### config.mk
export PLATFORM = asap7
export DESIGN_NAME = button_debounce_sync
export DESIGN_NICKNAME = d
export VERILOG_FILES = /design/src/rtl/button_debounce_sync.sv
export SDC_FILE = /design/constraint.sdc
export NUM_CORES = 1
export LEC_CHECK = 0
export ABC_AREA = 1
export ABC_CLOCK_PERIOD_IN_PS = 180
export BUFFER_PORTS_ARGS = -buffer_cell BUFx2_ASAP7_75t_R
export CORE_ASPECT_RATIO = 1.25
export CORE_UTILIZATION = 36
export CORNER = BC
export DETAILED_ROUTE_END_ITERATION = 8
export PLACE_DENSITY_LB_ADDON = 0.25
export SYNTH_ARGS = -nofsm -noshare
export SYNTH_HDL_FRONTEND = slang
export SYNTH_SLANG_ARGS = --single-unit
### constraint.sdc
# times in ps, capacitances in fF
create_clock -name clk -period 180 [get_ports clk]
set_clock_uncertainty 10 [all_clocks]
set_input_delay 18 -clock clk [delete_from_list [all_inputs] [get_ports clk]]
set_output_delay 18 -clock clk [all_outputs]
set_load 5 [all_outputs]
### src/rtl/button_debounce_sync.sv
// Pushbutton / switch input conditioner.
//
// Brings a raw, asynchronous, possibly bouncing level into the clk domain through a
// two-flop synchroniser. The synchronised level must then hold a new value for
// STABLE_CNT+1 consecutive FSM samples (STABLE_CNT counted cycles after the first)
// before the clean output q follows it. Any return to the old value restarts the count.
//
// Ports:
//   clk  - system clock, all state updates on the rising edge
//   rst  - asynchronous active-high reset, clears every flop immediately
//   d    - raw asynchronous input level (may glitch or bounce)
//   q    - debounced level (registered)
//   rise - one-cycle pulse in the cycle q goes 0->1 (registered)
//   fall - one-cycle pulse in the cycle q goes 1->0 (registered)
//
// Parameters:
//   STABLE_CNT - cycles a new level must be held before acceptance (2 .. 2**CNT_WIDTH)
//   CNT_WIDTH  - width of the stability counter, must hold STABLE_CNT-1
module button_debounce_sync #(
  parameter int unsigned STABLE_CNT = 50000,
  parameter int unsigned CNT_WIDTH  = 16
) (
  input  logic clk,
  input  logic rst,
  input  logic d,
  output logic q,
  output logic rise,
  output logic fall
);

  typedef enum logic [1:0] {
    StStableLo,
    StWaitHi,
    StStableHi,
    StWaitLo
  } state_e;

  // Terminal count; the exit test happens before the increment so cnt_q never wraps.
  localparam logic [CNT_WIDTH-1:0] CntLast = CNT_WIDTH'(STABLE_CNT - 1);

  logic                 sync1_q;
  logic                 sync2_q;
  state_e               state_q;
  logic [CNT_WIDTH-1:0] cnt_q;
  logic                 q_q;
  logic                 rise_q;
  logic                 fall_q;

  // Two-flop synchroniser; only sync2_q is ever looked at by the filter.
  always_ff @(posedge clk or posedge rst) begin
    if (rst) begin
      sync1_q <= 1'b0;
      sync2_q <= 1'b0;
    end else begin
      sync1_q <= d;
      sync2_q <= sync1_q;
    end
  end

  // Debounce FSM with registered level and edge pulses.
  always_ff @(posedge clk or posedge rst) begin
    if (rst) begin
      state_q <= StStableLo;
      cnt_q   <= '0;
      q_q     <= 1'b0;
      rise_q  <= 1'b0;
      fall_q  <= 1'b0;
    end else begin
      // Pulses last exactly one cycle unless re-asserted below.
      rise_q <= 1'b0;
      fall_q <= 1'b0;
      unique case (state_q)
        StStableLo: begin
          cnt_q <= '0;
          if (sync2_q) begin
            state_q <= StWaitHi;
          end
        end
        StWaitHi: begin
          if (!sync2_q) begin
            // Bounce: discard progress, q untouched.
            state_q <= StStableLo;
            cnt_q   <= '0;
          end else if (cnt_q == CntLast) begin
            state_q <= StStableHi;
            cnt_q   <= '0;
            q_q     <= 1'b1;
            rise_q  <= 1'b1;
          end else begin
            cnt_q <= cnt_q + 1'b1;
          end
        end
        StStableHi: begin
          cnt_q <= '0;
          if (!sync2_q) begin
            state_q <= StWaitLo;
          end
        end
        StWaitLo: begin
          if (sync2_q) begin
            state_q <= StStableHi;
            cnt_q   <= '0;
          end else if (cnt_q == CntLast) begin
            state_q <= StStableLo;
            cnt_q   <= '0;
            q_q     <= 1'b0;
            fall_q  <= 1'b1;
          end else begin
            cnt_q <= cnt_q + 1'b1;
          end
        end
        default: begin
          state_q <= StStableLo;
          cnt_q   <= '0;
        end
      endcase
    end
  end

  assign q    = q_q;
  assign rise = rise_q;
  assign fall = fall_q;

endmodule

==> parameters.txt, run 1 <==
Parameter                              Value

Floorplanning
  Placeable core region    53.36 um2
  Count of boundary I/O pins    6
  Std cell rows    30
  Effective utilization at floorplan    37.05%
  Vertical extent of the die    10.29 um
  Die X    8.628 um
  Die Footprint    88.74 um2

Timing
  Total count of max-transition violations in the final report    0
  Measured slew at the worst slew-check pin    60.05 ps
  Worst setup margin    -1.222 ps
  Post-route clock period utilization    100.7%
  Unrepaired setup endpoints after global routing    true
  Remaining max-slew budget at the tightest pin    81.24%
  Minimum clock period    181.2 ps
  Final setup TNS    -1.546 ps
  Setup-violating endpoint count in the final report    2
  Number of hold-slack violations in the final timing report    0
  Minimum hold slack    2.854 ps
  Peak clock frequency supported by timing    5518 MHz

Clocking
  Cell chosen for the clock root    BUFx2
  Max Buffers Root-to-Sink    2
  Num Clock Sinks    23
  CTS H-tree lvls    1
  Later-pin clock latency in the skew report    36 ps
  Number of buffers created by CTS    3
  Clock transition at the registers of the reported paths    29 ps
  CTS tree    built

Global routing
  Global-route usage over all layers    4.734%
  Pin count of the biggest net entering global routing    15
  Vias in the first global route    1265
  Grt ovf    0
  First-pass GRT wire length    543 um

Setup path
  CP max stage delay    52 ps
  Slowest CP cell    DFFASRHQNx1
  Critical Path Fanout Max    7
  Worst setup EP type    flop
  Arrival time of the worst setup path    195 ps
  Element type at the critical path start    flop
  Type of the worst setup path    reg -> reg
  Worst-path cell chain    NOR2x2, NAND2x2, NOR2x2, NAND3x2, NAND2x2, BUFx6f, AOI21x1
  Crit path required time    193 ps

Placement
  Cell area after placement    24.87 um2
  Number of buffers added on ports    5
  Final Wtd Congestion    0.4960
  Placed wire-length estimate after detailed placement    238.8 um

Power
  Total power    0.2633 mW
  Switching power of the nets    0.07930 mW
  Sequential Power Share    43.4%
  Internal power    0.1840 mW
  Peak supply drop    0.004418 V
  Clock power frac    45.5%
  Total leakage power    14.14 nW
  Relative contribution of combinational cells to total power    11.1%
  Switching fraction of total power    30.12%
  Power per Cell Area    9939 mW/mm2

Detailed routing
  Iteration-0 DRC count of the detailed router    3
  Sum of routed wire length over all layers    302 um
  Number of vias per cell    4.733
  Via total after detailed routing    1240
  Detailed-routing iteration count for the pre-antenna-repair pass    2
  Routed wire per std cell    1.153 um
  Remaining antenna violation count    0
  Detailed-route DRC error count    0

Logic synthesis
  Sequential element share of the synthesized area    44.10%
  Post-synthesis register bit count    23
  Warnings from Yosys    1
  Distinct cell type count of the synthesized netlist    22
  Mapped Cells    136
  Ys flop type    DFFASRHQNx1
  Netlist Area Pre-Place    19.77 um2
  Average footprint of a synthesized cell    0.1454 um2
  Proportion of register bits with asynchronous set or reset after synthesis    100.0%

Cells and area
  # diodes    0
  Commonest cells after routing, fill and taps aside    BUFx3, DFFASRHQNx1, TIEHIx1, INVx1, NOR2x1
  Commonest non-fill, non-tap cell in the layout    BUFx3
  Area growth from synthesis to final layout    34.00%
  Net count, final    206
  Fill cell total of the finished layout    280
  Fraction of layout instances using a drive strength above 1    32.67%
  Final non-filler cell area    26.49 um2

Status
  Run status    complete, but fails checks
  Violated checks    negative setup slack

Hold path
  Classification of the worst-slack hold path    in -> async

Flow run
  Max capacitance violation total    0
-- area by class of cell --
cell class | instances | area [um2] | area share (%)
flip-flops and latches | 23 | 8.719 | 32.91
clock buffers | 4 | 0.4520 | 1.706
tie cells | 23 | 1.006 | 3.797
multi-input cells | 86 | 9.842 | 37.15
well taps | 60 | 1.750 | 6.604
inverters | 24 | 1.079 | 4.073
repair buffers | 42 | 3.645 | 13.76
-- synthesized netlist by cell type, types with 2 or more instances --
library cell / n / share of area (%)
NOR2x1: 23 / 10
NAND2x2: 2 / 1.5
NAND3x1: 8 / 6.5
AND3x1: 3 / 1.3
AOI21x1: 6 / 3.5
NOR3x1: 2 / 1.6
XOR2x2: 6 / 4.9
AO21x1: 6 / 2.7
NAND2x1: 18 / 8.0
INVx1: 23 / 5.1
DFFASRHQNx1: 23 / 44
NOR2x2: 3 / 2.2
OAI21x1: 4 / 2.4
-- routing by layer --
layer	up-vias	GRT usage, %	part of all wire (%)	routed length, um
M1	521	-	-	-
M2	685	9.326	36	109
M3	26	10.52	56	170
M4	8	0.9124	4.0	12
M5	0	2.117	3.3	10
M6	0	0	0	0
M7	-	0	0	0
-- power by group through the flow --
stage / clock network [mW] / registers [mW] / logic, mW
4_1_cts: 0.123 / 0.114 / 0.0289
3_5_place_dp: 0 / 0.118 / 0.0234
3_3_place_gp: 0 / 0.118 / 0.0231
6_report: 0.120 / 0.114 / 0.0292
5_1_grt: 0.128 / 0.114 / 0.0308
2_1_floorplan: 0 / 0.118 / 0.0194
-- kinds of logic after synthesis --
| logic type | count (synthesis) | share of synthesized area (%) |
|---|---|---|
| other | 1 | 0.2212 |
| buffers and inverters | 26 | 7.080 |
| flip-flops | 23 | 44.10 |
| XOR/XNOR | 7 | 5.678 |
| AO/OA/AOI/OAI | 17 | 9.292 |
| AND/OR/NAND/NOR | 62 | 33.63 |
-- timing repair --
item	CTS	global route
gates resized for setup	3	2
hold endpoints to repair	10	0
endpoints found under the setup margin	13	18
setup buffers	5	0
pin swaps	7	1
hold buffers	5	0
-- worst paths after layout --
path | startpoint | to | slack, ps | depth (start not counted)
worst max-delay path | cnt_q[0]$_DFF_PP0_ | cnt_q[9]$_DFF_PP0_ | -1 | 7
worst min-delay path | rst | state_q[1]$_DFFE_PP0P_ | 3 | 4
worst max register to register | cnt_q[0]$_DFF_PP0_ | cnt_q[9]$_DFF_PP0_ | -1 | 7
worst min register to register | sync1_q$_DFF_PP0_ | sync2_q$_DFF_PP0_ | 22 | 1
max in group asynchronous | rst | cnt_q[9]$_DFF_PP0_ | 105 | 5
min in group clk | d | sync1_q$_DFF_PP0_ | 3 | 4
-- stage by stage --
stage / setup slack [ps] / std cells / utilization, %
global placement: 1.744 / 248 / 46.61
detailed placement: -1.681 / 248 / 46.61
global route: -8.160 / 262 / 49.64
CTS: -0.1550 / 262 / 49.51
finish: -1.222 / 262 / 49.64
floorplan: -7.016 / 158 / -
-- state kept, by name, indices dropped and copies added, names as in the netlist --
register,count
fall,1
sync2_q,1
q,1
sync1_q,1
cnt_q,16
rise,1
state_q,2
-- critical path: cells and delay by family, from the launching register on --
family                 cells  cell delay (ps)
AOI/OAI and AO/OA          1               11
buffers and inverters      1               18
DFF                        1               52
and+or+nand+nor            5               74
No activity file was read; power rests on OpenSTA's default activity.
==> run 2, diff against run 1 <==
Settings changed: CORE_UTILIZATION 36 to 55, HOLD_SLACK_MARGIN from default to 3.0.
==> parameters.txt, run 2 (synthesis results as in run 1) <==
Parameter                              Value

Power
  Total leakage power    14.32 nW (+1.2%)
  Total power    0.2628 mW (-0.19%)
  Internal power    0.1834 mW (-0.31%)
  Sequential Power Share    43.5% (about the same)
  Switching fraction of total power    30.20% (+0.085 points)
  Peak supply drop    0.005469 V (+24%)
  Switching power of the nets    0.07937 mW (about the same)
  Relative contribution of combinational cells to total power    10.8% (-0.3 points)
  Power per Cell Area    10010 mW/mm2 (+0.70%)
  Clock power frac    45.6% (about the same)

Detailed routing
  Sum of routed wire length over all layers    317 um (+5.0%)
  Remaining antenna violation count    0 (unchanged)
  Number of vias per cell    5.136 (+8.5%)
  M3 routed WL    188 um (+11%)
  Detailed-routing iteration count for the pre-antenna-repair pass    4 (+2)
  Via total after detailed routing    1284 (+3.5%)
  M4 layer wire length in the routed design    19 um (+58%)
  Routed wire per std cell    1.268 um (+10%)
  M2 routed wirelength after detailed routing    100 um (-8.3%)
  Detailed-route DRC error count    0 (unchanged)
  Iteration-0 DRC count of the detailed router    48 (+45)

Setup path
  Startpoint of the worst-slack reg-to-reg timing path    cnt_q[0]$_DFF_PP0_
  Number of cells on the worst reg-to-reg path    7 (unchanged)
  Type of the worst setup path    reg -> reg
  Critical Path Fanout Max    6 (-1)
  Worst setup EP type    flop
  Reg2reg end    cnt_q[9]$_DFF_PP0_
  Crit path required time    193 ps (about the same)
  Worst R2R Setup Slack    0.8 ps (+2 ps)
  Element type at the critical path start    flop
  Arrival time of the worst setup path    192 ps (-2 ps)

Timing
  Measured slew at the worst slew-check pin    139.8 ps (+79.71 ps)
  Unrepaired setup endpoints after global routing    true
  Number of hold-slack violations in the final timing report    0 (unchanged)
  Post-route clock period utilization    99.54% (-1.1 points)
  Setup-violating endpoint count in the final report    0 (-2)
  Minimum clock period    179.2 ps (-2.055 ps)
  Total count of max-transition violations in the final report    0 (unchanged)
  Remaining max-slew budget at the tightest pin    56.33% (-25 points)
  Worst setup margin    0.8333 ps (+2.055 ps)
  Peak clock frequency supported by timing    5581 MHz (+1.1%)

Floorplanning
  Die Footprint    64.07 um2 (-28%)
  Die X    7.362 um (-15%)
  Effective utilization at floorplan    57.65% (+21 points)
  Count of boundary I/O pins    6 (unchanged)
  Std cell rows    24 (-20%)
  Vertical extent of the die    8.703 um (-15%)
  Placeable core region    34.29 um2 (-36%)

Cells and area
  Max reg flops    16 (unchanged)
  Registers with the most flip-flops    cnt_q: 16 flops, state_q: 2 flops
  # diodes    0 (unchanged)
  Net count, final    206 (unchanged)
  Commonest non-fill, non-tap cell in the layout    BUFx3
  Commonest cells after routing, fill and taps aside    BUFx3, INVx1, DFFASRHQNx1, TIEHIx1, NOR2x1
  Area growth from synthesis to final layout    32.82%
  Register with the highest flop count    cnt_q
  Fraction of layout instances using a drive strength above 1    32.67% (unchanged)

Clocking
  CTS tree    built
  Max Buffers Root-to-Sink    2 (unchanged)
  Clock transition at the registers of the reported paths    30 ps (about the same)
  Number of buffers created by CTS    3 (unchanged)
  Later-pin clock latency in the skew report    36 ps (about the same)
  CTS H-tree lvls    1 (unchanged)
  Num Clock Sinks    23 (unchanged)
  Cell chosen for the clock root    BUFx2

Placement
  Placed wire-length estimate after detailed placement    227.9 um (-4.6%)
  Final Wtd Congestion    0.5059 (+2.0%)
  Number of buffers added on ports    5 (unchanged)
  Setup WS pre-CTS    -0.7801 ps (+0.9008 ps)

Global routing
  Global-route usage over all layers    6.499% (+1.8 points)
  First-pass GRT wire length    536 um (-1.3%)
  Vias in the first global route    1335 (+5.5%)
  Pin count of the biggest net entering global routing    24 (+9)
  Grt ovf    0 (unchanged)

Status
  Run status    finished clean

Hold path
  Classification of the worst-slack hold path    in -> async

Flow run
  Max capacitance violation total    0 (unchanged)
## run 2: worst max path at each step
| stage | startpoint | to | slack, ps | cells past startpoint |
|---|---|---|---|---|
| 2_1_floorplan | cnt_q[11]$_DFF_PP0_ | cnt_q[10]$_DFF_PP0_ | -7 | 8 |
| 3_3_place_gp | cnt_q[10]$_DFF_PP0_ | cnt_q[11]$_DFF_PP0_ | 2 | 6 |
| 3_5_place_dp | cnt_q[1]$_DFF_PP0_ | cnt_q[12]$_DFF_PP0_ | -0.8 | 6 |
| 4_1_cts | cnt_q[10]$_DFF_PP0_ | cnt_q[11]$_DFF_PP0_ | -4 | 6 |
| 5_1_grt | cnt_q[0]$_DFF_PP0_ | cnt_q[10]$_DFF_PP0_ | -4 | 7 |
| 6_report | cnt_q[0]$_DFF_PP0_ | cnt_q[9]$_DFF_PP0_ | 0.8 | 7 |
## run 2: what timing repair did
| action | in CTS | in global routing |
|---|---|---|
| endpoints found under the hold margin | 10 | 0 |
| setup endpoints to repair | 17 | 19 |
| hold buffers | 5 | 0 |
| pin swaps | 4 | 6 |
| gates resized for setup | 0 | 5 |
| gates cloned | 0 | 0 |
| setup buffers | 5 | 4 |
## run 2: critical path, cell delays in order, from the launching register on
cell and delay, ps:
DFFASRHQNx1 53, NOR2x2 13, NAND2x2 19, NOR2x1 16, NAND2x1 18, BUFx3 19
OAI21x1 9, AOI21x1 9
## run 2: layout make-up
class	count	area, um2
flip-flops and latches	23	8.719
fillers	163	8.034
inverters	24	1.064
clock buffers	4	0.4520
tie cells	23	1.006
well taps	48	1.400
multi-input cells	86	9.973
repair buffers	42	3.645
## run 2: per-stage QoR
step	setup TNS [ps]	std cells	util, %	hold slack, ps	area, um2
finish	0	250	76.57	13.36	26.26
global route	-27.70	250	76.57	15.58	26.26
CTS	-4.675	246	74.49	14.27	25.54
detailed placement	-1.790	232	70.49	9.129	24.17
global placement	0	232	70.49	9.114	24.17
floorplan	-61.59	158	-	-1.972	20.73
## run 2: power by group through the flow
stage                     logic, mW  clock network [mW]  registers, mW
after detailed placement     0.0219                   0          0.118
final                        0.0285               0.120          0.114
after CTS                    0.0273               0.121          0.114
after global routing         0.0302               0.124          0.115
after global placement       0.0217                   0          0.118
after floorplan              0.0194                   0          0.118
## run 2: per-layer routing
metal	global-route usage, %	share of wire [%]
M5	2.329	2.2
M3	14.44	59
M7	0	0
M6	0	0
M4	1.224	6.0
M2	13.18	32
==> run 3, diff against run 2 <==
Settings changed: REMOVE_ABC_BUFFERS from default to 1, SLEW_MARGIN from default to 30.
==> parameters.txt, run 3 (synthesis results as in run 1) <==
Parameter                              Value

Cells and area
  Commonest non-fill, non-tap cell in the layout    BUFx3
  Final non-filler cell area    26.00 um2 (-1.0%)
  Commonest cells after routing, fill and taps aside    BUFx3, INVx1, DFFASRHQNx1, TIEHIx1, NOR2x1
  Multi-input gate area in the final layout    9.856 um2 (-1.2%)
  Sequential cell area in the final layout    8.719 um2 (unchanged)
  Register with the highest flop count    cnt_q
  Fill cell total of the finished layout    170 (+4.3%)
  Net count, final    203 (-1.5%)
  Area growth from synthesis to final layout    31.49%
  # diodes    0 (unchanged)
  Utilization of the core after routing    75.81% (-0.77 points)
  Number of cells in the finished layout apart from fillers    247 (-1.2%)
  Fraction of layout instances using a drive strength above 1    30.65% (-2.0 points)
  Registers with the most flip-flops    cnt_q: 16 flops, state_q: 2 flops
  Max reg flops    16 (unchanged)

Placement
  Setup WS pre-CTS    -0.8294 ps (-0.04932 ps)
  Final Wtd Congestion    0.4925 (-2.6%)
  Number of buffers added on ports    5 (unchanged)
  Placed wire-length estimate after detailed placement    225.8 um (-0.92%)
  Cell area after placement    24.35 um2 (+0.72%)
  Placed Instances    232 (unchanged)

Clocking
  Later-pin clock latency in the skew report    36 ps (about the same)
  Clock transition at the registers of the reported paths    28 ps (about the same)
  CTS tree    built
  Num Clock Sinks    23 (unchanged)
  Cell chosen for the clock root    BUFx2
  Number of buffers created by CTS    3 (unchanged)
  Max Buffers Root-to-Sink    2 (unchanged)
  CTS H-tree lvls    1 (unchanged)

Floorplanning
  Std cell rows    24 (unchanged)
  Die X    7.362 um (unchanged)
  Die Footprint    64.07 um2 (unchanged)
  Count of boundary I/O pins    6 (unchanged)
  Effective utilization at floorplan    57.65% (unchanged)
  Vertical extent of the die    8.703 um (unchanged)
  Placeable core region    34.29 um2 (unchanged)

Detailed routing
  Via total after detailed routing    1278 (-0.47%)
  Sum of routed wire length over all layers    295 um (-6.9%)
  Number of vias per cell    5.174 (+0.74%)
  Detailed-routing iteration count for the pre-antenna-repair pass    2 (-2)
  Iteration-0 DRC count of the detailed router    25 (-48%)
  Routed wire per std cell    1.194 um (-5.8%)
  Remaining antenna violation count    0 (unchanged)
  Detailed-route DRC error count    0 (unchanged)

Setup path
  Worst setup EP type    flop
  Crit path required time    193 ps (about the same)
  Startpoint of the worst-slack reg-to-reg timing path    cnt_q[1]$_DFF_PP0_
  Arrival time of the worst setup path    193 ps (about the same)
  CP Capture Point    cnt_q[12]$_DFF_PP0_
  Worst R2R Setup Slack    -0.1 ps (about the same)
  Startpoint of the most critical setup path    cnt_q[1]$_DFF_PP0_
  Element type at the critical path start    flop
  Reg2reg end    cnt_q[12]$_DFF_PP0_
  Number of cells on the worst reg-to-reg path    7 (unchanged)
  Type of the worst setup path    reg -> reg
  Critical Path Fanout Max    8 (+2)

Timing
  Total count of max-transition violations in the final report    0 (unchanged)
  Minimum clock period    180.1 ps (+0.9506 ps)
  Worst setup margin    -0.1174 ps (-0.9506 ps)
  Post-route clock period utilization    100.1% (+0.53 points)
  Peak clock frequency supported by timing    5552 MHz (-0.53%)
  Unrepaired setup endpoints after global routing    true
  Final setup TNS    -0.1174 ps (-0.1174 ps)
  Number of hold-slack violations in the final timing report    0 (unchanged)
  Setup-violating endpoint count in the final report    1 (+1)
  Measured slew at the worst slew-check pin    139.0 ps (-0.7287 ps)
  Remaining max-slew budget at the tightest pin    56.55% (+0.23 points)

Power
  Switching power of the nets    0.07748 mW (-2.4%)
  Peak supply drop    0.005235 V (-4.3%)
  Switching fraction of total power    29.78% (-0.43 points)
  Relative contribution of combinational cells to total power    10.6% (-0.2 points)
  Internal power    0.1827 mW (-0.37%)
  Power per Cell Area    10010 mW/mm2 (about the same)
  Sequential Power Share    44.0% (+0.5 points)
  Clock power frac    45.4% (-0.2 points)
  Total leakage power    14.10 nW (-1.5%)

Global routing
  Vias in the first global route    1232 (-7.7%)
  Global-route usage over all layers    6.212% (-0.29 points)
  Grt ovf    0 (unchanged)
  First-pass GRT wire length    503 um (-6.2%)
  Pin count of the biggest net entering global routing    24 (unchanged)

Status
  Run status    complete, but fails checks
  Violated checks    negative setup slack

Flow run
  Max capacitance violation total    0 (unchanged)

Hold path
  Classification of the worst-slack hold path    in -> async
run 3: cell types whose count changed in the layout (fill, tap and decap cells not counted):
cell,previous run,this run
BUFx3,30,25
BUFx6f,2,4
NAND2x1,16,17
NAND2x2,4,3
NOR2x1,21,22
NOR2x2,5,4
run 3: timing repair:
action / 4_1_cts / 5_1_grt
endpoints found under the setup margin: 14 / 19
resized for setup: 1 / 2
pin swaps: 3 / 4
endpoints found under the hold margin: 3 / 0
hold buffers: 5 / 0
gates cloned: 0 / 0
setup buffers: 2 / 4
run 3: worst min-delay path by stage:
stage	from	end	slack (ps)	cells after the start
floorplan	d	sync1_q$_DFF_PP0_	-2	0
global placement	d	sync1_q$_DFF_PP0_	9	1
detailed placement	d	sync1_q$_DFF_PP0_	9	1
CTS	d	sync1_q$_DFF_PP0_	15	5
global route	d	sync1_q$_DFF_PP0_	14	5
finish	rst	sync1_q$_DFF_PP0_	15	3
run 3: metal layers:
metal	routed length [um]	GRT usage [%]	part of all wire [%]	vias to the layer above
M1	-	-	-	514
M2	104	13.07	35	711
M3	167	13.19	57	45
M4	13	1.361	4.4	8
M5	9	2.393	3.1	0
M6	0	0	0	0
M7	0	0	0	-
run 3: worst max-delay path: stages, from the launching register on:
cell	delay, ps
DFFASRHQNx1	52
NOR2x2	16
NAND2x2	18
NOR2x2	14
NAND3x2	14
NAND2x2	10
BUFx6f	18
AOI21x1	11
run 3: power groups by stage:
stage | Sequential (mW) | Clock (mW) | Combinational [mW]
floorplan | 0.118 | 0 | 0.0172
global placement | 0.118 | 0 | 0.0246
detailed placement | 0.118 | 0 | 0.0249
CTS | 0.114 | 0.120 | 0.0274
global route | 0.115 | 0.124 | 0.0288
finish | 0.114 | 0.118 | 0.0276
run 3: metrics by stage:
stage	total power [mW]	hold WS [ps]
final	0.2602	14.96
after global routing	0.2672	14.41
after floorplan	0.1354	-1.972
after CTS	0.2618	14.88
after global placement	0.1427	9.143
after detailed placement	0.1431	9.281
run 3: cell type report:
cell class	instances	area share, %
multi-input cells	86	37.91
tie cells	23	3.870
flip-flops and latches	23	33.54
repair buffers	39	13.46
well taps	48	5.384
inverters	24	4.094
clock buffers	4	1.739
